This run uses the ASAP7 PDK with modified .lib files. The gates' delay, capacitance and power values were changed, so the results differ from those of the original ASAP7. The other PDK files (.lef, .gds, wire RC) are unchanged.

===== src/rtl/tt_um_brs_logic_seq_if.sv =====
// Pin bundle for the conditional XOR/AND sequencer tile.
// The master side drives the input pins; the slave side is the tile itself.
interface tt_um_brs_logic_seq_if;
   logic [7:0] ui_in;
   logic [7:0] uio_in;
   logic       ena;
   logic [7:0] uo_out;
   logic [7:0] uio_out;
   logic [7:0] uio_oe;

   modport master (
      output ui_in, uio_in, ena,
      input  uo_out, uio_out, uio_oe
   );

   modport slave (
      input  ui_in, uio_in, ena,
      output uo_out, uio_out, uio_oe
   );
endinterface


===== src/rtl/tt_um_brs_logic_seq.sv =====
// Sequencer for the conditional XOR/AND logic unit.
// A and B load over one shared bus; a start command runs acc <= f(acc, b_work)
// N times back-to-back, where f is XOR when acc[7]=0 and AND when acc[7]=1.
// Control pins are level inputs; only their rising edges are acted on.
module tt_um_brs_logic_seq #(
   parameter int ROT_B = 1,
   parameter int CNT_W = 4
) (
   input  logic                  clk,
   input  logic                  rst_n,
   tt_um_brs_logic_seq_if.slave  bus
);

   typedef enum logic [1:0] {
      ST_IDLE = 2'd0,
      ST_RUN  = 2'd1,
      ST_DONE = 2'd2
   } state_t;

   localparam logic [CNT_W-1:0] CNT_ONE  = CNT_W'(1);
   localparam logic [CNT_W-1:0] CNT_ZERO = CNT_W'(0);

   // Mode follows the accumulator MSB of the current iteration.
   function automatic logic [7:0] logic_unit(input logic [7:0] acc, input logic [7:0] b);
      return acc[7] ? (acc & b) : (acc ^ b);
   endfunction

   function automatic logic [7:0] rotl1(input logic [7:0] v);
      return {v[6:0], v[7]};
   endfunction

   state_t           state_r, state_n;
   logic [7:0]       a_r, a_n;
   logic [7:0]       b_r, b_n;
   logic [7:0]       b_work_r, b_work_n;
   logic [7:0]       acc_r, acc_n;
   logic [CNT_W-1:0] cnt_r, cnt_n;
   logic             busy_r, busy_n;
   logic             done_r, done_n;
   logic             last_and_r, last_and_n;
   logic [3:0]       prev_ctl_r;
   logic [3:0]       ev_s;
   logic             unused_s;

   // Rising edges of ld_a, ld_b, start, clr.
   assign ev_s     = bus.uio_in[3:0] & ~prev_ctl_r;
   assign unused_s = ^{bus.ena, bus.uio_in[7:4]};

   // Next-state and datapath: clr beats start beats ld_a beats ld_b; only one acts.
   always_comb begin
      state_n    = state_r;
      a_n        = a_r;
      b_n        = b_r;
      b_work_n   = b_work_r;
      acc_n      = acc_r;
      cnt_n      = cnt_r;
      busy_n     = busy_r;
      done_n     = done_r;
      last_and_n = last_and_r;
      if (ev_s[3]) begin
         // Operand registers survive a clear.
         state_n    = ST_IDLE;
         acc_n      = 8'h00;
         cnt_n      = CNT_ZERO;
         busy_n     = 1'b0;
         done_n     = 1'b0;
         last_and_n = 1'b0;
      end else begin
         case (state_r)
            ST_IDLE, ST_DONE: begin
               if (ev_s[2]) begin
                  acc_n    = a_r;
                  b_work_n = b_r;
                  cnt_n    = bus.ui_in[CNT_W-1:0];
                  if (bus.ui_in[CNT_W-1:0] == CNT_ZERO) begin
                     // Zero iterations: result is A, reported one clock after start.
                     state_n = ST_DONE;
                     busy_n  = 1'b0;
                     done_n  = 1'b1;
                  end else begin
                     state_n = ST_RUN;
                     busy_n  = 1'b1;
                     done_n  = 1'b0;
                  end
               end else if (ev_s[0]) begin
                  a_n     = bus.ui_in;
                  done_n  = 1'b0;
                  state_n = ST_IDLE;
               end else if (ev_s[1]) begin
                  b_n     = bus.ui_in;
                  done_n  = 1'b0;
                  state_n = ST_IDLE;
               end else begin
                  state_n = state_r;
               end
            end
            ST_RUN: begin
               // Loads and start are deliberately ignored while iterating.
               acc_n      = logic_unit(acc_r, b_work_r);
               last_and_n = acc_r[7];
               if (ROT_B != 0) begin
                  b_work_n = rotl1(b_work_r);
               end else begin
                  b_work_n = b_work_r;
               end
               cnt_n = cnt_r - CNT_ONE;
               if (cnt_r == CNT_ONE) begin
                  state_n = ST_DONE;
                  busy_n  = 1'b0;
                  done_n  = 1'b1;
               end else begin
                  state_n = ST_RUN;
               end
            end
            default: begin
               state_n = ST_IDLE;
               busy_n  = 1'b0;
               done_n  = 1'b0;
            end
         endcase
      end
   end

   // State, datapath and edge-detect registers; prev_ctl resets high so held strobes are not edges.
   always_ff @(posedge clk or negedge rst_n) begin
      if (!rst_n) begin
         state_r    <= ST_IDLE;
         a_r        <= 8'h00;
         b_r        <= 8'h00;
         b_work_r   <= 8'h00;
         acc_r      <= 8'h00;
         cnt_r      <= CNT_ZERO;
         busy_r     <= 1'b0;
         done_r     <= 1'b0;
         last_and_r <= 1'b0;
         prev_ctl_r <= 4'hF;
      end else begin
         state_r    <= state_n;
         a_r        <= a_n;
         b_r        <= b_n;
         b_work_r   <= b_work_n;
         acc_r      <= acc_n;
         cnt_r      <= cnt_n;
         busy_r     <= busy_n;
         done_r     <= done_n;
         last_and_r <= last_and_n;
         prev_ctl_r <= bus.uio_in[3:0];
      end
   end

   assign bus.uo_out  = acc_r;
   assign bus.uio_out = {1'b0, last_and_r, done_r, busy_r, 4'b0000};
   assign bus.uio_oe  = 8'hF0;

endmodule

===== src/flat_wrapper.sv =====
// flat-port wrapper written by rule: the top's interface ports become plain ports
module tt_um_brs_logic_seq_flat 
#(
   parameter int ROT_B = 1,
   parameter int CNT_W = 4
)
  (clk, rst_n, bus_ui_in, bus_uio_in, bus_ena, bus_uo_out, bus_uio_out, bus_uio_oe);
  tt_um_brs_logic_seq_if bus_i ();
  input  logic clk;
  input  logic rst_n;
  input wire logic [$bits(bus_i.ui_in)-1:0] bus_ui_in;
  input wire logic [$bits(bus_i.uio_in)-1:0] bus_uio_in;
  input wire logic [$bits(bus_i.ena)-1:0] bus_ena;
  output wire logic [$bits(bus_i.uo_out)-1:0] bus_uo_out;
  output wire logic [$bits(bus_i.uio_out)-1:0] bus_uio_out;
  output wire logic [$bits(bus_i.uio_oe)-1:0] bus_uio_oe;
  assign bus_i.ui_in = bus_ui_in;
  assign bus_i.uio_in = bus_uio_in;
  assign bus_i.ena = bus_ena;
  assign bus_uo_out = bus_i.uo_out;
  assign bus_uio_out = bus_i.uio_out;
  assign bus_uio_oe = bus_i.uio_oe;
  tt_um_brs_logic_seq #(.ROT_B(ROT_B), .CNT_W(CNT_W)) u_core (.clk(clk), .rst_n(rst_n), .bus(bus_i));
endmodule

===== config.mk =====
export PLATFORM = asap7
export DESIGN_NAME = tt_um_brs_logic_seq_flat
export DESIGN_NICKNAME = d
export VERILOG_FILES = /design/src/rtl/tt_um_brs_logic_seq_if.sv /design/src/rtl/tt_um_brs_logic_seq.sv /design/src/flat_wrapper.sv
export SDC_FILE = /design/constraint.sdc
export NUM_CORES = 1
export LEC_CHECK = 0
export ABC_AREA = 1
export BUFFER_PORTS_ARGS = -buffer_cell BUFx2_ASAP7_75t_R
export CAP_MARGIN = 20
export CORE_UTILIZATION = 50
export CORNER = WC
export DETAILED_ROUTE_END_ITERATION = 10
export GPL_TIMING_DRIVEN = 0
export MAX_ROUTING_LAYER = M5
export PLACE_DENSITY = 0.73
export REMOVE_ABC_BUFFERS = 1
export SLEW_MARGIN = 25
export SYNTH_ARGS = -nofsm -noshare
export SYNTH_HDL_FRONTEND = slang
export SYNTH_SLANG_ARGS = --single-unit
export WC_NLDM_LIB_FILES = /design/modified/asap7sc7p5t_AO_RVT_SS_nldm_211120.lib /design/modified/asap7sc7p5t_INVBUF_RVT_SS_nldm_220122.lib /design/modified/asap7sc7p5t_OA_RVT_SS_nldm_211120.lib /design/modified/asap7sc7p5t_SIMPLE_RVT_SS_nldm_211120.lib /design/modified/asap7sc7p5t_SEQ_RVT_SS_nldm_220123.lib

===== constraint.sdc =====
# times in ps, capacitances in fF
create_clock -name clk -period 650 [get_ports clk]
set_input_delay 162.5 -clock clk [delete_from_list [all_inputs] [get_ports clk]]
set_output_delay 162.5 -clock clk [all_outputs]
set_load 2 [all_outputs]

===== asap7_excerpts/config.mk =====
# Some lines of asap7/config.mk
# A value set with ?= is a default, which the design's own settings replace.
export DONT_USE_CELLS          = *x1p*_ASAP7* *xp*_ASAP7*
export DONT_USE_CELLS          += SDF* ICG*
export PLACE_DENSITY ?= 0.60
export MIN_ROUTING_LAYER       ?= M2
export MIN_CLK_ROUTING_LAYER   ?= M4
export MAX_ROUTING_LAYER       ?= M7

===== asap7_excerpts/tech.lef =====
# Some lines of asap7/lef/asap7_tech_1x_201209.lef
LAYER M1
  TYPE ROUTING ;
  DIRECTION VERTICAL ;
  PITCH 0.036 ;
  WIDTH 0.018 ;
END M1
LAYER M2
  TYPE ROUTING ;
  DIRECTION HORIZONTAL ;
  WIDTH 0.018 ;
  PITCH 0.045 0.036 ;
END M2
LAYER M3
  TYPE ROUTING ;
  DIRECTION VERTICAL ;
  PITCH 0.036 ;
  WIDTH 0.018 ;
END M3
LAYER M4
  TYPE ROUTING ;
  DIRECTION HORIZONTAL ;
  PITCH 0.048 ;
  WIDTH 0.024 ;
END M4
LAYER M5
  TYPE ROUTING ;
  DIRECTION VERTICAL ;
  PITCH 0.048 ;
  WIDTH 0.024 ;
END M5
LAYER M6
  TYPE ROUTING ;
  DIRECTION HORIZONTAL ;
  PITCH 0.064 ;
  WIDTH 0.032 ;
END M6
LAYER M7
  TYPE ROUTING ;
  DIRECTION VERTICAL ;
  PITCH 0.064 ;
  WIDTH 0.032 ;
  TYPE ROUTING ;
  DIRECTION VERTICAL ;
END M7
# Some lines of asap7/lef/asap7sc7p5t_28_R_1x_220121a.lef
SITE asap7sc7p5t
  CLASS CORE ;
  SIZE 0.054 BY 0.270 ;
END asap7sc7p5t

===== asap7_excerpts/setRC.tcl =====
# Some lines of asap7/setRC.tcl
# Resistance in kohm and capacitance in fF, per um of wire. Final timing uses extracted values instead.
set_layer_rc -layer M2 -resistance 4.62311E-02 -capacitance 1.84542E-01
set_layer_rc -layer M3 -resistance 3.63251E-02 -capacitance 1.53955E-01
set_layer_rc -layer M4 -resistance 2.03083E-02 -capacitance 1.89434E-01
set_layer_rc -layer M5 -resistance 1.93005E-02 -capacitance 1.71593E-01
set_layer_rc -layer M6 -resistance 1.18619E-02 -capacitance 1.76146E-01
set_layer_rc -layer M7 -resistance 1.25311E-02 -capacitance 1.47030E-01
set_wire_rc -signal -resistance 3.23151E-02 -capacitance 1.73323E-01
set_wire_rc -clock -resistance 5.13971E-02 -capacitance 1.44549E-01

===== asap7_excerpts/modified/cells.lib =====
/* modified .lib (not the original values) */
/* An excerpt, not the whole library; the values are the modified ones that the flow read. It holds,
   for a selection of cell families, the type with the most total area after synthesis of run 1.
   Some cells of the worst setup path after synthesis of run 1 are included. Some of that path's
   arcs have their delay table, with only the index points near the path's slews and loads. Where
   several tables fit an arc's edges, the slowest sets its delay; tables that set no delay on this
   path are left out. Further tables are examples, with their first few index points only. All files
   have the units and conditions of the first. Other cells, attributes and tables are omitted. */
/* /design/modified/asap7sc7p5t_AO_RVT_SS_nldm_211120.lib (modified) */
library (asap7sc7p5t_AO_RVT_SS_nldm_211120) {
  delay_model : table_lookup;
  capacitive_load_unit (1,ff);
  leakage_power_unit : "1pW";
  time_unit : "1ps";
  voltage_unit : "1V";
  input_threshold_pct_fall : 50;
  input_threshold_pct_rise : 50;
  nom_voltage : 0.63;
  output_threshold_pct_fall : 50;
  output_threshold_pct_rise : 50;
  slew_lower_threshold_pct_fall : 10;
  slew_lower_threshold_pct_rise : 10;
  slew_upper_threshold_pct_fall : 90;
  slew_upper_threshold_pct_rise : 90;
  lu_table_template (delay_template_7x7_x1) {
    variable_1 : input_net_transition;
    variable_2 : total_output_net_capacitance;
  }
  cell (AOI21x1_ASAP7_75t_R) {
    area : 0.11664;
    leakage_power () {
      value : 1790.68;
    }
    pin (Y) {
      direction : output;
      function : "(!A1 * !B) + (!A2 * !B)";
      timing () {
        related_pin : "A1";
        timing_sense : negative_unate;
        timing_type : combinational;
        cell_rise (delay_template_7x7_x1) {
          index_1 ("5, 10");
          index_2 ("0.36, 0.72, 1.44");
          values ( \
            "10.1174, 12.1823, 16.1581", \
            "11.1161, 13.196, 17.2293" \
          );
        }
      }
    }
    pin (A1) {
      direction : input;
      capacitance : 0.772088;
      rise_capacitance : 0.765607;
      fall_capacitance : 0.772088;
    }
    pin (A2) {
      direction : input;
      capacitance : 0.664014;
      rise_capacitance : 0.664014;
      fall_capacitance : 0.662327;
    }
    pin (B) {
      direction : input;
      capacitance : 0.799762;
      rise_capacitance : 0.799762;
      fall_capacitance : 0.79818;
    }
  }
}
/* /design/modified/asap7sc7p5t_INVBUF_RVT_SS_nldm_220122.lib (modified) */
library (asap7sc7p5t_INVBUF_RVT_SS_nldm_211120) {
  lu_table_template (delay_template_7x7_x1) {
    variable_1 : input_net_transition;
    variable_2 : total_output_net_capacitance;
  }
  cell (BUFx2_ASAP7_75t_R) {
    area : 0.0729;
    leakage_power () {
      value : 3828.38;
    }
    pin (Y) {
      direction : output;
      function : "A";
    }
    pin (A) {
      direction : input;
      capacitance : 0.400135;
      rise_capacitance : 0.400135;
      fall_capacitance : 0.400036;
    }
  }
  cell (BUFx3_ASAP7_75t_R) {
    area : 0.08748;
    pin (Y) {
      direction : output;
      function : "A";
      timing () {
        related_pin : "A";
        timing_sense : positive_unate;
        timing_type : combinational;
        cell_fall (delay_template_7x7_x1) {
          index_1 ("10, 20, 40");
          index_2 ("5.76, 11.52");
          values ( \
            "17.7294, 22.7256", \
            "19.5652, 24.5656", \
            "23.0393, 28.0376" \
          );
        }
      }
    }
    pin (A) {
      direction : input;
      capacitance : 0.464289;
      rise_capacitance : 0.464248;
      fall_capacitance : 0.464289;
    }
  }
  cell (INVx1_ASAP7_75t_R) {
    area : 0.04374;
    leakage_power () {
      value : 1188.03;
    }
    pin (Y) {
      direction : output;
      function : "!A";
      timing () {
        related_pin : "A";
        timing_sense : negative_unate;
        timing_type : combinational;
        cell_rise (delay_template_7x7_x1) {
          index_1 ("5, 10, 20");
          index_2 ("0.72, 1.44");
          values ( \
            "9.04179, 13.3072", \
            "10.652, 14.9468", \
            "13.8411, 18.2262" \
          );
        }
      }
    }
    pin (A) {
      direction : input;
      capacitance : 0.590341;
      rise_capacitance : 0.590341;
      fall_capacitance : 0.589674;
    }
  }
}
/* /design/modified/asap7sc7p5t_OA_RVT_SS_nldm_211120.lib (modified) */
library (asap7sc7p5t_OA_RVT_SS_nldm_211120) {
  lu_table_template (delay_template_7x7_x1) {
    variable_1 : input_net_transition;
    variable_2 : total_output_net_capacitance;
  }
  power_lut_template (power_template_7x7_x1) {
    variable_1 : input_transition_time;
    variable_2 : total_output_net_capacitance;
  }
  cell (OA21x2_ASAP7_75t_R) {
    area : 0.10206;
    pin (Y) {
      direction : output;
      function : "(A1 * B) + (A2 * B)";
      timing () {
        related_pin : "B";
        timing_sense : positive_unate;
        timing_type : combinational;
        when : "(A1 * !A2)";
        cell_rise (delay_template_7x7_x1) {
          index_1 ("20, 40");
          index_2 ("1.44, 2.88");
          values ( \
            "20.438, 23.7984", \
            "23.3087, 26.6672" \
          );
        }
      }
    }
    pin (A1) {
      direction : input;
      capacitance : 0.425794;
      rise_capacitance : 0.421915;
      fall_capacitance : 0.425794;
    }
    pin (A2) {
      direction : input;
      capacitance : 0.450627;
      rise_capacitance : 0.450627;
      fall_capacitance : 0.44998;
    }
    pin (B) {
      direction : input;
      capacitance : 0.441235;
      rise_capacitance : 0.441235;
      fall_capacitance : 0.436204;
    }
  }
  cell (OAI21x1_ASAP7_75t_R) {
    area : 0.11664;
    leakage_power () {
      value : 2653.8;
    }
    pin (Y) {
      direction : output;
      function : "(!A1 * !A2) + (!B)";
      internal_power () {
        related_pin : "B";
        when : "(!A1 * A2)";
        rise_power (power_template_7x7_x1) {
          index_1 ("5, 10");
          index_2 ("0.72, 1.44");
          values ( \
            "0.226472, 0.229306", \
            "0.222447, 0.225274" \
          );
        }
      }
    }
    pin (A1) {
      direction : input;
      capacitance : 0.853439;
      rise_capacitance : 0.853439;
      fall_capacitance : 0.845338;
    }
    pin (A2) {
      direction : input;
      capacitance : 0.725725;
      rise_capacitance : 0.725725;
      fall_capacitance : 0.724174;
    }
    pin (B) {
      direction : input;
      capacitance : 0.969075;
      rise_capacitance : 0.968311;
      fall_capacitance : 0.969075;
    }
  }
}
/* /design/modified/asap7sc7p5t_SIMPLE_RVT_SS_nldm_211120.lib (modified) */
library (asap7sc7p5t_SIMPLE_RVT_SS_nldm_211120) {
  lu_table_template (delay_template_7x7_x1) {
    variable_1 : input_net_transition;
    variable_2 : total_output_net_capacitance;
  }
  power_lut_template (power_template_7x7_x1) {
    variable_1 : input_transition_time;
    variable_2 : total_output_net_capacitance;
  }
  cell (AND2x4_ASAP7_75t_R) {
    area : 0.1458;
    pin (Y) {
      direction : output;
      function : "(A * B)";
      timing () {
        related_pin : "B";
        timing_sense : positive_unate;
        timing_type : combinational;
        cell_rise (delay_template_7x7_x1) {
          index_1 ("5, 10, 20");
          index_2 ("2.88, 5.76");
          values ( \
            "17.4374, 21.0978", \
            "18.4412, 22.0953", \
            "20.61, 24.2524" \
          );
        }
      }
    }
    pin (A) {
      direction : input;
      capacitance : 0.771779;
      rise_capacitance : 0.771779;
      fall_capacitance : 0.755945;
    }
    pin (B) {
      direction : input;
      capacitance : 0.741047;
      rise_capacitance : 0.740611;
      fall_capacitance : 0.741047;
    }
  }
  cell (AND3x1_ASAP7_75t_R) {
    area : 0.08748;
    leakage_power () {
      value : 3106.07;
    }
    pin (Y) {
      direction : output;
      function : "(A * B * C)";
    }
    pin (A) {
      direction : input;
      capacitance : 0.444421;
      rise_capacitance : 0.443107;
      fall_capacitance : 0.444421;
    }
    pin (B) {
      direction : input;
      capacitance : 0.414018;
      rise_capacitance : 0.414018;
      fall_capacitance : 0.406607;
    }
    pin (C) {
      direction : input;
      capacitance : 0.413378;
      rise_capacitance : 0.413378;
      fall_capacitance : 0.404535;
    }
  }
  cell (NAND2x1_ASAP7_75t_R) {
    area : 0.08748;
    leakage_power () {
      value : 1264.68;
    }
    pin (Y) {
      direction : output;
      function : "(!A) + (!B)";
      timing () {
        related_pin : "B";
        timing_sense : negative_unate;
        timing_type : combinational;
        cell_rise (delay_template_7x7_x1) {
          index_1 ("10, 20, 40");
          index_2 ("0.72, 1.44");
          values ( \
            "11.8669, 16.0763", \
            "14.9158, 18.9717", \
            "19.6397, 24.9795" \
          );
        }
      }
      internal_power () {
        related_pin : "B";
        rise_power (power_template_7x7_x1) {
          index_1 ("5, 10");
          index_2 ("0.72, 1.44");
          values ( \
            "0.114577, 0.118161", \
            "0.109871, 0.114359" \
          );
        }
      }
    }
    pin (A) {
      direction : input;
      capacitance : 0.63818;
      rise_capacitance : 0.63818;
      fall_capacitance : 0.61577;
    }
    pin (B) {
      direction : input;
      capacitance : 0.637866;
      rise_capacitance : 0.637803;
      fall_capacitance : 0.637866;
    }
  }
  cell (NOR2x1_ASAP7_75t_R) {
    area : 0.08748;
    leakage_power () {
      value : 1609.51;
    }
    pin (Y) {
      direction : output;
      function : "(!A * !B)";
    }
    pin (A) {
      direction : input;
      capacitance : 0.676948;
      rise_capacitance : 0.657426;
      fall_capacitance : 0.676948;
    }
    pin (B) {
      direction : input;
      capacitance : 0.688071;
      rise_capacitance : 0.688071;
      fall_capacitance : 0.68683;
    }
  }
  cell (NOR3x1_ASAP7_75t_R) {
    area : 0.16038;
    pin (Y) {
      direction : output;
      function : "(!A * !B * !C)";
      timing () {
        related_pin : "C";
        timing_sense : negative_unate;
        timing_type : combinational;
        cell_fall (delay_template_7x7_x1) {
          index_1 ("10, 20");
          index_2 ("1.44, 2.88, 5.76");
          values ( \
            "11.9813, 16.1307, 24.1716", \
            "13.9654, 18.1205, 26.1565" \
          );
        }
      }
    }
    pin (A) {
      direction : input;
      capacitance : 0.890388;
      rise_capacitance : 0.890388;
      fall_capacitance : 0.887004;
    }
    pin (B) {
      direction : input;
      capacitance : 0.8631;
      rise_capacitance : 0.837223;
      fall_capacitance : 0.8631;
    }
    pin (C) {
      direction : input;
      capacitance : 0.830614;
      rise_capacitance : 0.799668;
      fall_capacitance : 0.830614;
    }
  }
  cell (TIEHIx1_ASAP7_75t_R) {
    area : 0.04374;
    leakage_power () {
      value : 1.48965;
    }
    pin (H) {
      direction : output;
      function : "1";
    }
  }
  cell (XOR2x2_ASAP7_75t_R) {
    area : 0.16038;
    leakage_power () {
      value : 6253.91;
    }
    pin (Y) {
      direction : output;
      function : "(A * !B) + (!A * B)";
      timing () {
        related_pin : "A";
        timing_sense : positive_unate;
        timing_type : combinational;
        when : "!B";
        cell_rise (delay_template_7x7_x1) {
          index_1 ("5, 10, 20");
          index_2 ("1.44, 2.88, 5.76");
          values ( \
            "16.8462, 19.96, 25.325", \
            "17.5891, 20.6962, 26.0574", \
            "18.8687, 21.9757, 27.3282" \
          );
        }
      }
    }
    pin (A) {
      direction : input;
      capacitance : 0.838782;
      rise_capacitance : 0.775672;
      fall_capacitance : 0.838782;
    }
    pin (B) {
      direction : input;
      capacitance : 0.892144;
      rise_capacitance : 0.892144;
      fall_capacitance : 0.88422;
    }
  }
}
/* /design/modified/asap7sc7p5t_SEQ_RVT_SS_nldm_220123.lib (modified) */
library (asap7sc7p5t_SEQ_RVT_SS_nldm_220123) {
  lu_table_template (delay_template_7x7) {
    variable_1 : input_net_transition;
    variable_2 : total_output_net_capacitance;
  }
  power_lut_template (passive_power_template_7x1) {
    variable_1 : input_transition_time;
  }
  cell (DFFASRHQNx1_ASAP7_75t_R) {
    area : 0.37908;
    leakage_power () {
      value : 4645.09;
    }
    pin (QN) {
      direction : output;
      function : "IQN";
      timing () {
        related_pin : "CLK";
        timing_sense : non_unate;
        timing_type : rising_edge;
        cell_rise (delay_template_7x7) {
          index_1 ("5, 10, 20");
          index_2 ("0.72, 1.44, 2.88");
          values ( \
            "63.3453, 70.1752, 81.5005", \
            "64.8926, 71.7348, 83.0568", \
            "68.016, 74.8647, 86.1882" \
          );
        }
      }
    }
    pin (CLK) {
      direction : input;
      capacitance : 0.342846;
      rise_capacitance : 0.342846;
      fall_capacitance : 0.342383;
      internal_power () {
        when : "(!D * !RESETN * !SETN * !QN)";
        rise_power (passive_power_template_7x1) {
          index_1 ("5, 10");
          values ( \
            "0.125238, 0.124311" \
          );
        }
      }
    }
    pin (D) {
      direction : input;
      capacitance : 0.416971;
      rise_capacitance : 0.416971;
      fall_capacitance : 0.412137;
    }
    pin (RESETN) {
      direction : input;
      capacitance : 0.55618;
      rise_capacitance : 0.55618;
      fall_capacitance : 0.553842;
    }
    pin (SETN) {
      direction : input;
      capacitance : 0.810864;
      rise_capacitance : 0.810864;
      fall_capacitance : 0.810461;
    }
    ff (IQN,IQNN) {
      clear : "!SETN";
      clocked_on : "CLK";
      next_state : "!D";
      preset : "!RESETN";
    }
  }
}

(results with the modified .lib)
# --- Word level (Yosys, flattened, before mapping) ---
# Cells that the tools add are included.
word_totals:
  reg_bits: 45
  inputBits: 19
  out_inout_bits: 24
  wordCells: 67
classes:
  addsub: 1
  eq_ne: 7
  mux: 30
  bitwise_logic: 7
  n_reduce_logical: 12
op_table:
  columns: ["op", "n"]
  rows:
  - ["8-bit two-way mux", 4]
  - ["8-bit case mux with 2 select lines", 2]
  - ["1-bit two-way mux", 12]
  - ["2-bit two-way mux", 6]
  - ["8-bit AND", 1]
  - ["4-bit two-way mux", 2]
  - ["4-bit case mux with 2 select lines", 1]
  - ["8-bit XOR", 1]
  - ["3-bit by 1-bit inequality test with 1-bit output (second input constant)", 2]
  - ["2-bit AND reduction", 3]
  - ["5-bit by 1-bit inequality test with 1-bit output (second input constant)", 1]
  - ["5-bit AND reduction", 1]
  - ["4-bit AND", 1]
  - ["4-bit by 1-bit == test with 1-bit output (second input constant)", 1]
  - ["4-bit zero test", 1]
  - ["4-bit NOT", 1]
  - ["1-bit case mux with 2 select lines", 2]
  - ["2-bit case mux with 2 select lines", 1]
  - ["4-bit AND reduction", 1]
  - ["2-bit nonzero test", 2]
  - ["4-bit by 1-bit subtractor with 4-bit output (second input constant)", 1]
  - ["1-bit NOT", 3]
  - ["3-bit AND reduction", 1]
  - ["3-bit nonzero test", 1]
  - ["other kinds (5)", 5]

# --- Depth between registers and ports, before layout ---
# Gate-level depths: netlist of run 1.
depth:
  word_depth: 7
  ltp_mapped: 8
  depth_no_buf: 6

# --- Worst setup path before layout of run 1 ---
# No wires, ideal clock.
synth_path:
  path_kind: "in2reg"
  startpoint: "input bus_uio_in[3]"
  endpoint: "register u_core.state_r[0]"
  setup_ps: 27.0
  t_arrival_ps: 251.3
  required_ps: 623.0
  setup_slack_ps: 371.6
  path_stages: 5
  n_path_buf: 1
  cell_sequence: "AND2x4 -> NOR3x1 -> BUFx3 -> NAND2x1 -> OA21x2"
synth_via:
  elab_chain_len: 2
  word_cells_on_any_way: 3
  classes_between: "eq/ne (1); mux (1); bitwise (1)"
synth_lines:
  columns: ["item", "line", "text"]
  rows:
  - ["start, declared", "flat_wrapper.sv:12", "input wire logic [$bits(bus_i.uio_in)-1:0] bus_uio_in;"]
  - ["4-bit AND (*)", "tt_um_brs_logic_seq.sv:46", "assign ev_s = bus.uio_in[3:0] & ~prev_ctl_r;"]
  - ["5-bit by 1-bit inequality test with 1-bit output (no line) or 2-bit two-way mux (tied branches)", null, null]
  - ["end signal, assigned", "tt_um_brs_logic_seq.sv:138", "state_r <= state_n;"]
  - ["end, declared", "tt_um_brs_logic_seq.sv:32", "state_t state_r, state_n;"]
# Mark *: on every way between the ends. The rest lies on a longest branch, timed or not.
# A chain may end at the register's enable or synchronous reset.

# --- Worst setup path in the final report of run 1 ---
layout_path:
  startpoint: "register u_core.acc_r[7] (netlist: u_core.bus.uo_out[7])"
  endpoint: "output bus_uo_out[7]"
layout_lines:
  columns: ["item", "line", "text"]
  rows:
  - ["start, declared", "tt_um_brs_logic_seq.sv:36", "logic [7:0] acc_r, acc_n;"]
  - ["start signal, assigned", "tt_um_brs_logic_seq.sv:142", "acc_r <= acc_n;"]
  - ["end, declared", "flat_wrapper.sv:14", "output wire logic [$bits(bus_i.uo_out)-1:0] bus_uo_out;"]
# No word-level cell between the ends.

# --- Cells and area after synthesis of run 1, for the excerpt's cell types ---
synth_cells_by_type:
  columns: ["lib_cell", "n", "area_um2"]
  rows:
  - ["DFFASRHQNx1", 45, 17.059]
  - ["OAI21x1", 35, 4.082]
  - ["NAND2x1", 43, 3.762]
  - ["NOR2x1", 41, 3.587]
  - ["INVx1", 39, 1.706]
  - ["AOI21x1", 10, 1.166]
  - ["BUFx2", 16, 1.166]
  - ["XOR2x2", 7, 1.123]
  - ["OA21x2", 9, 0.919]
  - ["AND3x1", 8, 0.700]
  - ["AND2x4", 3, 0.437]
  - ["BUFx3", 4, 0.350]
  - ["NOR3x1", 2, 0.321]
  - ["TIEHIx1", 1, 0.044]
  - ["other types (13)", 42, 5.147]
  - ["all cells", 305, 41.568]

# --- Slew, load and delay along the worst setup path after synthesis of run 1 ---
# No wires, ideal clock.
synth_launch:
  path_kind: "in2reg"
  input_arrival_ps: 162.5
synth_arcs:
  columns: ["lib_cell", "pins", "edge_in_out", "in_slew_ps", "load_fF", "cell_delay_ps"]
  rows:
  - ["AND2x4", "B -> Y", "rise -> rise", 0.0, 5.57, 19.9]
  - ["NOR3x1", "C -> Y", "rise -> fall", 17.9, 1.78, 14.5]
  - ["BUFx3", "A -> Y", "fall -> fall", 18.3, 6.60, 20.0]
  - ["NAND2x1", "B -> Y", "fall -> rise", 14.6, 1.17, 15.8]
  - ["OA21x2", "B -> Y", "rise -> rise", 24.1, 0.42, 18.6]
synth_path_end:
  t_arrival_ps: 251.3
  required_ps: 623.0
  setup_slack_ps: 371.6

(results with the modified .lib)
==> results of run 1 <==
[stage by stage]
stage	std cells	utilization
after global routing	434	0.570
after floorplan	334	-
final	434	0.570
after global placement	424	0.557
after CTS	432	0.567
after detailed placement	424	0.557
[area by class of cell]
| class | count | area, sq um |
|---|---|---|
| clock inverter | 1 | 0.0583 |
| sequential | 45 | 17.1 |
| fill | 466 | 34.7 |
| clock buffer | 7 | 0.714 |
| tie | 58 | 2.54 |
| multi-input combinational | 188 | 19.8 |
| inverter | 43 | 1.97 |
| tap | 66 | 1.92 |
| timing repair buffer | 26 | 2.04 |
[worst max-delay path: cells and delay by family, from the launching register on]
| kind | cells | cell delay, ps |
|---|---|---|
| flops | 1 | 84 |
| buf+inv | 2 | 58 |
[how the worst max path moves through the flow]
| stage | from | to | slack, ps | depth (start not counted) |
|---|---|---|---|---|
| floorplan | bus_uio_in[2] | u_core.b_work_r[0]$_DFFE_PN0P_ | 295 | 5 |
| global placement | bus_uio_in[2] | u_core.b_work_r[6]$_DFFE_PN0P_ | 239 | 6 |
| detailed placement | bus_uio_in[2] | u_core.b_work_r[7]$_DFFE_PN0P_ | 237 | 6 |
| CTS | bus_uio_in[2] | u_core.b_work_r[6]$_DFFE_PN0P_ | 279 | 6 |
| global route | u_core.bus.uo_out[7]$_DFFE_PN0P_ | bus_uo_out[7] | 301 | 2 |
| finish | u_core.bus.uo_out[7]$_DFFE_PN0P_ | bus_uo_out[7] | 309 | 2 |
[cells in the mapped netlist (all sizes together)]
master | number | area share
TIEHI | 1 | 0.0011
AO22 | 1 | 0.0035
INV | 43 | 0.047
TIELO | 1 | 0.0011
XNOR2 | 1 | 0.0039
AND3 | 8 | 0.017
AOI22 | 3 | 0.011
OA21 | 9 | 0.022
XOR2 | 7 | 0.027
OAI21 | 35 | 0.098
NOR2 | 50 | 0.12
AOI21 | 10 | 0.028
NOR3 | 2 | 0.0077
AO21 | 7 | 0.015
NAND3 | 1 | 0.0039
BUF | 27 | 0.064
AND2 | 8 | 0.021
DFFASRHQN | 45 | 0.41
NAND2 | 46 | 0.10
[state kept, by name, indices dropped and copies added (netlist names)]
register and cells:
u_core.a_r 8, u_core.b_r 8, u_core.b_work_r 8, u_core.bus.uo_out 8, u_core.busy_r 1, u_core.cnt_r 4
u_core.done_r 1, u_core.last_and_r 1, u_core.prev_ctl_r 4, u_core.state_r 2
[kinds of logic (layout without fill, tap and decap cells)]
group | after synthesis | in the layout | synth area share
compound gates | 65 | 65 | 0.177
flops | 45 | 45 | 0.410
xor+xnor | 8 | 8 | 0.0309
other cells | 2 | 58 | 0.00210
buf+inv | 70 | 77 | 0.111
simple gates | 115 | 115 | 0.268
[layer usage]
metal,vias to the layer above,wire length [microns]
M1,988,-
M2,1377,241
M3,104,335
M4,28,42
M5,0,22
M6,0,0
M7,-,0
[cell usage in the layout (no fill, tap or decap)]
cell,Yosys,final
TIEHIx1,1,49
DFFASRHQNx1,45,45
NAND2x1,43,43
NOR2x1,41,41
INVx1,39,39
OAI21x1,35,35
BUFx2,16,29
AOI21x1,10,10
NOR2x2,9,9
OA21x2,9,9
TIELOx1,1,9
AND3x1,8,8
AO21x1,7,7
XOR2x2,7,7
AND2x2,5,5
NAND2x2,3,3
AND2x4,3,3
INVx2,2,3
AOI22x1,3,3
INVx3,2,2
NOR3x1,2,2
BUFx8,0,2
BUFx6f,6,2
NAND3x1,1,1
XNOR2x2,1,1
AO22x2,1,1
[power breakdown]
| group | total (W) | switching (W) | leakage (nW) | internal (W) |
|---|---|---|---|---|
| registers | 0.0000697 | 0.0000178 | 124 | 0.0000518 |
| clock network | 0.0000316 | 0.0000174 | 24.2 | 0.0000142 |
| logic | 0.0000959 | 0.0000542 | 395 | 0.0000413 |
==> key figures, run 1 <==
Critical path
  • Reg-to-Reg End: u_core.bus.uo_out[7]$_DFFE_PN0P_
  • Max stage delay on crit path: around 84 ps
  • Worst reg2reg startpoint: u_core.state_r[1]$_DFFE_PN0P_
  • CP endpoint kind: output port
  • Crit path max fanout: 10
  • CP max-delay cell: DFFASRHQNx1
  • CP Launch Type: flip-flop
  • CP Data Arrival Time: 179 ps
  • R2R cell count: 6
  • WP data required: between 400 and 500 ps
  • Crit path kind: flip-flop to output port
  • Critical-path cell list: INVx3 > BUFx2
  • Internal reg-to-reg setup slack: ~380 ps

Timing
  • Final Cycle Share: 0.525
  • Worst Setup Slack, final: approximately 300 ps
  • Post-route setup TNS: 0 ps
  • Final setup vio count: 0
  • Final hold slack: ~60 ps
  • Max-slew violations: 0
  • RSZ-0062 raised after global routing: no
  • Final count of hold timing violations: 0
  • Min cycle time layout: 341 ps
  • Worst slew margin: 0.551
  • Slew @ Worst Pin: 144 ps
  • Peak Freq: 2.93 GHz
  • Skew final: 4.44 ps

Logic synthesis
  • Mapped Cells: 305
  • Count of different cell masters after synthesis: 27
  • Sequential share of the synthesized area: 0.410
  • Synth Area per Inst: ~0.14 sq um
  • Synth Warn #: 1
  • #FFs+latches synth: 45
  • Mapped Area: 41.6 sq um

Global route
  • First-pass GRT wire length: 1.07 mm
  • M2 GRT Util: 0.142
  • GR Overflow Total: 0
  • Pin count of the biggest net entering global routing: 46
  • Global Route M3 Usage: 0.144
  • Gr busiest metal: M3
  • GR Util M4: 0.0180
  • Overall global routing resource usage: 0.0866
  • Vias in the first global route: 2361

Placed design
  • Dpl hpwl: 464 microns
  • Port-buffer cells: 24
  • Placed standard-cell area: 45.0 sq um
  • Post-place setup slack: 237 ps
  • GP Congestion: 0.527

CTS
  • Post_cts resized: 0
  • Total CTS buffers: 5
  • CTS sink cnt: 45
  • Clock Path Buffers: 2
  • # hold bufs at CTS: 0
  • Clock Latency Late Sink: 36 ps
  • CTS tree: built
  • H-tree depth: 2
  • Clk pin slew, worst setup/hold paths: 28 ps
  • Root buf cell: BUFx2
  • Post-CTS Setup Inserts: 0

Worst hold path
  • Hold path cells: 1
  • Hold Crit Endpoint: u_core.done_r$_DFFE_PN0P_
  • Hold wc startpoint: u_core.done_r$_DFFE_PN0P_
  • Worst hold path type: flip-flop to flip-flop

Layout
  • Ratio of cells with drive above 1 in the final layout: 0.207
  • Post-route cell area: between 40 and 50 sq um
  • Area Overhead vs Synth: 10.9%
  • Number of antenna diodes: 0
  • Fin nets: a little under 400

Routing
  • Detailed-route via count: 2497
  • Drt wl/cell: 1.48 microns
  • First drt pass iteration count: 2
  • Post-DR vias/cell: around 5.8
  • Total routed wirelength: approximately 640 microns
  • Initial DRC Count: ~110
  • ANT nets after route: 0
  • DRC: 0

Flow run
  • Max-cap violations: 0

Floorplanning
  • Die width: around 11 microns
  • Number of I/O pins: 43
  • Core area: 80.8 sq um
  • Die Y: 11.1 microns
  • Die area: between 100 and 150 sq um
  • Initial Util: 0.514
  • Row cnt: 33

Status
  • Status: finished clean

Power and ir drop
  • Tot Pwr: 0.000197 W
  • PwrDens: 4280 nW/um^2
  • Leakage: 542 nW
  • Max VDD drop: 0.00122 V
(Power assumes the default switching activity.)
==> run 2: changes to the inputs <==
Settings changed: ABC_AREA 1 to 0, PLACE_DENSITY 0.73 to 0.76.
Clock period 650 ps to 300 ps, I/O delays scaled along.
(results with the modified .lib)
==> run 2 against run 1 <==
Combinational power grew to 2.9 times the previous value. Clock skew increased by 0.20 ps. Global-route usage grew 2.0 points. Setup slack got worse by 300 ps. Clock power up 110%.
==> key figures, run 2 <==
Worst hold path
  • Worst hold path type: input pin to flip-flop
  • Hold path cells: 1 (unchanged)
  • Hold wc startpoint: bus_uio_in[0]

Layout
  • Multi-input logic area: 16.9 sq um (-15%)
  • Final-layout fill cell count: 429 (-7.9%)
  • Fin nets: 347 (-10%)
  • Area Overhead vs Synth: 11.7%
  • Commonest cells after routing, fill and taps aside: 49 x TIEHIx1, 45 x DFFASRHQNx1, 30 x AO21x1, 29 x BUFx2, 19 x OA21x2
  • Number of antenna diodes: 0 (unchanged)
  • Commonest non-fill, non-tap cell in the layout: TIEHIx1
  • Post-route cell area: 42.6 sq um (-7.5%)
  • Ratio of cells with drive above 1 in the final layout: 0.249 (+0.0427)
  • FF+latch area: 17.1 sq um (unchanged)

Logic synthesis
  • Top post-synthesis cells by count: 45 x DFFASRHQNx1, 41 x BUFx2, 30 x AO21x1, 19 x OA21x2, 18 x OAI21x1
  • Mapped Area: 38.2 sq um (-8.1%)
  • Count of different cell masters after synthesis: 31 (+15%)
  • Post-synth ARST share: 1.00 (unchanged)
  • Synth Warn #: 1 (unchanged)
  • Synth top area share: 0.447 (+0.0364)
  • Most used DFF post-synth: DFFASRHQNx1
  • Mapped Cells: 276 (-9.5%)
  • Sequential share of the synthesized area: 0.447 (+0.0364)
  • #FFs+latches synth: 45 (unchanged)
  • Synth top area cells: DFFASRHQNx1 45%, BUFx2 7.8%, AO21x1 6.9%
  • Most common cell in the netlist: DFFASRHQNx1
  • Synth Area per Inst: 0.138 sq um (+1.5%)
  • Synth area leader: DFFASRHQNx1

Power and ir drop
  • P_sw: 0.000232 W (+160%)
  • Leakage: 522 nW (-3.7%)
  • Max VDD drop: 0.00304 V (+150%)
  • Clock Power Share: 0.129 (-0.031)
  • PwrDens: 12300 nW/um^2 (+190%)
  • Combinational Power Share: 0.538 (+0.052)
  • Flop pwr share: 0.333 (-0.021)
  • Switching Fraction: 0.443 (-0.0101)
  • Tot Pwr: 0.000523 W (+170%)
  • Int Power: 0.000291 W (+170%)

Global route
  • Overall global routing resource usage: 0.107 (+0.0203)
  • Pin count of the biggest net entering global routing: 46 (unchanged)
  • First-pass GRT wire length: 1.19 mm (+12%)
  • GR Overflow Total: 0 (unchanged)
  • Vias in the first global route: 2478 (+5.0%)

Routing
  • First drt pass iteration count: 4 (+2)
  • ANT nets after route: 0 (unchanged)
  • Detailed-route via count: 2668 (+6.8%)
  • Total routed wirelength: 744 microns (+16%)
  • Initial DRC Count: 89 (-17%)
  • Drt wl/cell: 1.89 microns (+28%)
  • Post-DR vias/cell: 6.79 (+18%)
  • DRC: 0 (unchanged)

Floorplanning
  • Row cnt: 32 (-3.0%)
  • Die area: 115 sq um (-6.7%)
  • Die width: 10.7 microns (-3.4%)
  • Core area: 75.1 sq um (-7.1%)
  • Die Y: 10.7 microns (-3.4%)
  • Initial Util: 0.508 (-0.00590)
  • Number of I/O pins: 43 (unchanged)

CTS
  • H-tree depth: 2 (unchanged)
  • CTS tree: built
  • Clk pin slew, worst setup/hold paths: 30 ps (about the same)
  • Clock Latency Late Sink: 38 ps (+2 ps)
  • CTS sink cnt: 45 (unchanged)
  • # hold bufs at CTS: 0 (unchanged)
  • Clock Path Buffers: 2 (unchanged)
  • Root buf cell: BUFx2
  • Total CTS buffers: 5 (unchanged)

Timing
  • Peak Freq: 3.48 GHz
  • Skew final: 4.64 ps (+0.198 ps)
  • Slew @ Worst Pin: 134 ps (-9.44 ps)
  • Final setup vio count: 0 (unchanged)
  • Worst slew margin: 0.581 (+0.0295)
  • Worst Setup Slack, final: 12.7 ps (-296 ps)
  • Final count of hold timing violations: 0 (unchanged)
  • RSZ-0062 raised after global routing: no
  • Final Cycle Share: 0.958
  • Min cycle time layout: around 290 ps
  • Max-slew violations: 0 (unchanged)

Critical path
  • CP Launch Type: flip-flop
  • Critical path origin: u_core.prev_ctl_r[2]$_DFF_PN1_
  • Max stage delay on crit path: 93 ps (+9 ps)
  • CP endpoint kind: flip-flop
  • Worst reg2reg startpoint: u_core.prev_ctl_r[2]$_DFF_PN1_
  • R2R cell count: 4 (-2)
  • Critical-path cell list: AO22x1 > OR4x2 > NAND2x1 > OA21x2
  • WP data required: 313 ps (-175 ps)
  • Crit path max fanout: 16 (+6)
  • Crit path kind: flip-flop to flip-flop
  • CP max-delay cell: DFFASRHQNx1
  • CP Data Arrival Time: 300 ps (+121 ps)

Placed design
  • Port-buffer cells: 24 (unchanged)
  • Placed standard-cell area: 40.8 sq um (-9.5%)
  • Post-place setup slack: -120 ps (-357 ps)
  • GP Congestion: 0.559 (+6.1%)
  • Dpl hpwl: 466 microns (+0.30%)

Status
  • Status: finished clean

Flow run
  • Max-cap violations: 0 (unchanged)
==> run 2: stage by stage <==
stage / std cells / utilization / hold WS, ps / setup TNS (ps)
after floorplan: 286 / - / 39.0 / -728
after global placement: 374 / 0.543 / 61.9 / -2060
after detailed placement: 374 / 0.543 / 61.3 / -2061
after CTS: 390 / 0.563 / 28.2 / 0
after global routing: 393 / 0.568 / 25.6 / 0
final: 393 / 0.568 / 27.9 / 0
==> run 2: timing repair <==
item	4_1_cts	5_1_grt
gates cloned	1	0
pin swaps	0	1
endpoints found under the setup margin	31	9
setup buffers	7	3
gates resized for setup	4	0
hold endpoints to repair	0	0
==> run 2: path summary, 6_finish.rpt <==
kind | end | slack (ps)
max in group asynchronous | u_core.prev_ctl_r[3]$_DFF_PN1_ | 188
max | u_core.b_r[6]$_DFFE_PN0P_ | 13
min reg2reg | u_core.busy_r$_DFFE_PN0P_ | 60
min | u_core.prev_ctl_r[0]$_DFF_PN1_ | 28
max reg2reg | u_core.b_r[6]$_DFFE_PN0P_ | 13
min in group asynchronous | u_core.bus.uo_out[2]$_DFFE_PN0P_ | 47
==> run 2: kinds of logic (layout without fill, tap and decap cells) <==
logic type	after synthesis	after routing	synth area share
AOI/OAI and AO/OA	86	87	0.240
xor gates and xnor gates	1	1	0.00420
buffers and inverters	64	60	0.113
DFF	45	45	0.447
other	2	58	0.00229
and+or+nand+nor	78	78	0.194
==> run 2: worst max-delay path: cells and delay by family (launching register included) <==
family	cells	cell delay [ps]
and+or+nand+nor	2	101
DFF	1	93
AOI/OAI and AO/OA	2	63
==> run 2: power by group through the flow <==
stage / logic (W) / clock network [W] / registers (W)
after floorplan: 0.000208 / 0 / 0.000173
after global placement: 0.000248 / 0 / 0.000182
after detailed placement: 0.000252 / 0 / 0.000184
after CTS: 0.000274 / 0.0000680 / 0.000174
after global routing: 0.000296 / 0.0000721 / 0.000178
final: 0.000282 / 0.0000672 / 0.000174
==> run 2: area by class of cell <==
type	instances	share of cell area
Timing Repair Buffer	34	0.0629
Multi-Input combinational cell	166	0.397
Tie cell	58	0.0595
Inverter	18	0.0198
Clock buffer	6	0.0147
Clock inverter	2	0.00274
Tap cell	64	0.0438
Sequential cell	45	0.400
==> run 2: per-layer routing <==
layer	up-vias	GRT usage	share of wire	wire length, microns
M1	981	-	-	-
M2	1482	0.178	0.35	263
M3	178	0.176	0.51	383
M4	27	0.0190	0.097	72
M5	0	0.0253	0.034	25
M6	0	-	0	0
M7	-	-	0	0
==> run 3: changes to the inputs <==
--- a/config.mk
+++ b/config.mk
@@ -7,12 +7,13 @@
 export LEC_CHECK = 0
 export ABC_AREA = 0
-export BUFFER_PORTS_ARGS = -buffer_cell BUFx2_ASAP7_75t_R
 export CAP_MARGIN = 20
+export CORE_MARGIN = 1
 export CORE_UTILIZATION = 50
 export CORNER = WC
 export DETAILED_ROUTE_END_ITERATION = 10
+export DONT_BUFFER_PORTS = 1
 export GPL_TIMING_DRIVEN = 0
 export MAX_ROUTING_LAYER = M5
-export PLACE_DENSITY = 0.76
+export PLACE_DENSITY = 0.71
 export REMOVE_ABC_BUFFERS = 1
 export SLEW_MARGIN = 25
==> constraint.sdc (replaced) <==
# times in ps, capacitances in fF
create_clock -name clk -period 300 [get_ports clk]
set_input_delay 75 -clock clk [delete_from_list [all_inputs] [get_ports clk]]
set_output_delay 75 -clock clk [all_outputs]
set_load 10 [all_outputs]
(results with the modified .lib)
==> run 3 against run 2 <==
Routed wire length rose by 1.3%. Combinational power increased by 9.6%. Register-to-register slack hardly changed. Critical path depth decreased by 3. Largest power group unchanged.
==> key figures, run 3 (synthesized netlist as in run 2, its figures left out) <==
Timing
  • Final setup vio count: 0 (unchanged)
  • Peak Freq: 3.46 GHz (-0.61%)
  • Worst slew margin: 0.477 (-0.104)
  • Post-route setup TNS: 0 ps (unchanged)
  • Min cycle time layout: 289 ps (+1.75 ps)
  • Max-slew violations: 0 (unchanged)
  • Final Cycle Share: 0.963 (+0.00584)
  • Skew final: 3.98 ps (-0.654 ps)
  • Slew @ Worst Pin: 167 ps (+33.3 ps)
  • Final count of hold timing violations: 0 (unchanged)
  • Final hold slack: 7.42 ps (-20.5 ps)
  • RSZ-0062 raised after global routing: no

Placed design
  • Placed standard-cell area: 39.0 sq um (-4.3%)
  • Dpl hpwl: 458 microns (-1.6%)
  • Dpl cells: 350 (-6.4%)
  • Port-buffer cells: 0 (-100%)
  • GP Congestion: 0.551 (-1.6%)

Layout
  • Area Overhead vs Synth: 6.19%
  • Cell Count, Final, Fillers Out: 368 (-6.4%)
  • FF+latch area: 17.1 sq um (unchanged)
  • Commonest cells after routing, fill and taps aside: 49 x TIEHIx1, 45 x DFFASRHQNx1, 30 x AO21x1, 19 x OA21x2, 18 x OAI21x1
  • Fin nets: 322 (-7.2%)
  • Final-layout fill cell count: 406 (-5.4%)
  • Post-route cell area: 40.5 sq um (-4.9%)
  • Number of antenna diodes: 0 (unchanged)
  • Util after Layout: 0.540 (-0.0280)
  • Ratio of cells with drive above 1 in the final layout: 0.188 (-0.0617)
  • Multi-input logic area: 16.9 sq um (unchanged)
  • Commonest non-fill, non-tap cell in the layout: TIEHIx1

Global route
  • Global Route M3 Usage: 0.168 (-0.00829)
  • First-pass GRT wire length: 1.19 mm (+0.34%)
  • GR Util M4: 0.0179 (-0.00108)
  • Pin count of the biggest net entering global routing: 44 (-4.3%)
  • Gr busiest metal: M2
  • GR Overflow Total: 0 (unchanged)
  • M2 GRT Util: 0.198 (+0.0197)
  • Overall global routing resource usage: 0.109 (+0.00192)
  • Vias in the first global route: 2313 (-6.7%)

Critical path
  • Internal reg-to-reg setup slack: 14 ps (about the same)
  • CP max-delay cell: DFFASRHQNx1
  • CP Data Arrival Time: 214 ps (-86 ps)
  • Worst reg2reg startpoint: u_core.state_r[0]$_DFFE_PN0P_
  • R2R cell count: 5 (+1)
  • Critical-path cell list: INVx1
  • Crit path kind: flip-flop to output port
  • Crit path buffers/inverters: 1 (+1)
  • Reg-to-Reg End: u_core.b_work_r[5]$_DFFE_PN0P_
  • Critical Path Stages: 1 (-3)
  • Crit path max fanout: 3 (-13)
  • CP Launch Type: flip-flop
  • Max stage delay on crit path: 87 ps (-5 ps)
  • CP endpoint kind: output port
  • Delay-heaviest family, CP: flip-flops
  • WP data required: 225 ps (-88 ps)

Floorplanning
  • Die area: 115 sq um (unchanged)
  • Die width: 10.7 microns (unchanged)
  • Row cnt: 32 (unchanged)
  • Core area: 75.1 sq um (unchanged)
  • Initial Util: 0.508 (unchanged)
  • Die Y: 10.7 microns (unchanged)
  • Number of I/O pins: 43 (unchanged)

CTS
  • Clock Latency Late Sink: 37 ps (-2 ps)
  • CTS sink cnt: 45 (unchanged)
  • Clock Path Buffers: 2 (unchanged)
  • CTS tree: built
  • H-tree depth: 2 (unchanged)
  • Clk pin slew, worst setup/hold paths: 28 ps (about the same)
  • Total CTS buffers: 5 (unchanged)
  • Root buf cell: BUFx2

Power and ir drop
  • PwrDens: 13200 nW/um^2 (+8.0%)
  • P_sw: 0.000273 W (+18%)
  • Clock Power Share: 0.102 (-0.027)
  • Combinational Power Share: 0.576 (+0.038)
  • Flop pwr share: 0.322 (-0.011)
  • Max VDD drop: 0.00346 V (+14%)
  • Leakage: 450 nW (-14%)
  • Switching Fraction: 0.508 (+0.0653)
  • Int Power: 0.000264 W (-9.3%)

Worst hold path
  • Worst hold path type: input pin to asynchronous set/reset pin

Routing
  • Detailed-route via count: 2583 (-3.2%)
  • First drt pass iteration count: 4 (unchanged)
  • DRC: 0 (unchanged)
  • Total routed wirelength: 754 microns (+1.3%)
  • Initial DRC Count: 79 (-11%)
  • Drt wl/cell: 2.05 microns (+8.2%)
  • Post-DR vias/cell: 7.02 (+3.4%)
  • ANT nets after route: 0 (unchanged)

Status
  • Status: finished clean

Flow run
  • Max-cap violations: 0 (unchanged)
run 3: cell types whose count changed in the layout (fill, tap and decap cells not counted), sizes merged:
cell,change
BUF,-25
run 3: final cells by class:
type / instances / area share
multi-input cells: 166 / 0.417
well taps: 64 / 0.0460
inverters: 18 / 0.0212
tie cells: 58 / 0.0626
clock buffers: 6 / 0.0108
clock inverters: 2 / 0.00288
flip-flops and latches: 45 / 0.421
repair buffers: 9 / 0.0187
run 3: worst max path at each step:
stage                                startpoint                             end  slack (ps)
6_report       u_core.bus.uo_out[0]$_DFFE_PN0P_                   bus_uo_out[0]          11
5_1_grt        u_core.bus.uo_out[0]$_DFFE_PN0P_                   bus_uo_out[0]           6
4_1_cts          u_core.prev_ctl_r[3]$_DFF_PN1_       u_core.b_r[4]$_DFFE_PN0P_           7
3_5_place_dp      u_core.state_r[0]$_DFFE_PN0P_  u_core.b_work_r[7]$_DFFE_PN0P_        -125
3_3_place_gp      u_core.state_r[0]$_DFFE_PN0P_  u_core.b_work_r[7]$_DFFE_PN0P_        -121
2_1_floorplan     u_core.state_r[0]$_DFFE_PN0P_  u_core.b_work_r[0]$_DFFE_PN0P_         -53
run 3: power by group through the flow:
stage / Combinational, W / Sequential [W] / Clock (W)
floorplan: 0.000258 / 0.000173 / 0
global placement: 0.000281 / 0.000182 / 0
detailed placement: 0.000285 / 0.000183 / 0
CTS: 0.000307 / 0.000173 / 0.0000557
global route: 0.000324 / 0.000177 / 0.0000598
finish: 0.000309 / 0.000173 / 0.0000549
run 3: repair_timing:
item                       CTS  global route
hold buffers                 2             0
setup endpoints to repair   33             7
gates cloned                 1             0
gates resized for setup      5             0
setup buffers                6             1
hold endpoints to repair     2             0
run 3: metrics by stage:
stage | worst slack, ps | total power (W)
final | 11.0 | 0.000537
after global routing | 6.38 | 0.000562
after CTS | 7.30 | 0.000536
after detailed placement | -125 | 0.000467
after global placement | -121 | 0.000463
after floorplan | -53.5 | 0.000431
run 3: metal layers:
| metal | vias to the layer above | wire [microns] |
|---|---|---|
| M5 | 0 | 33 |
| M3 | 178 | 370 |
| M1 | 931 | - |
| M6 | 0 | 0 |
| M2 | 1448 | 269 |
| M4 | 26 | 81 |
| M7 | - | 0 |
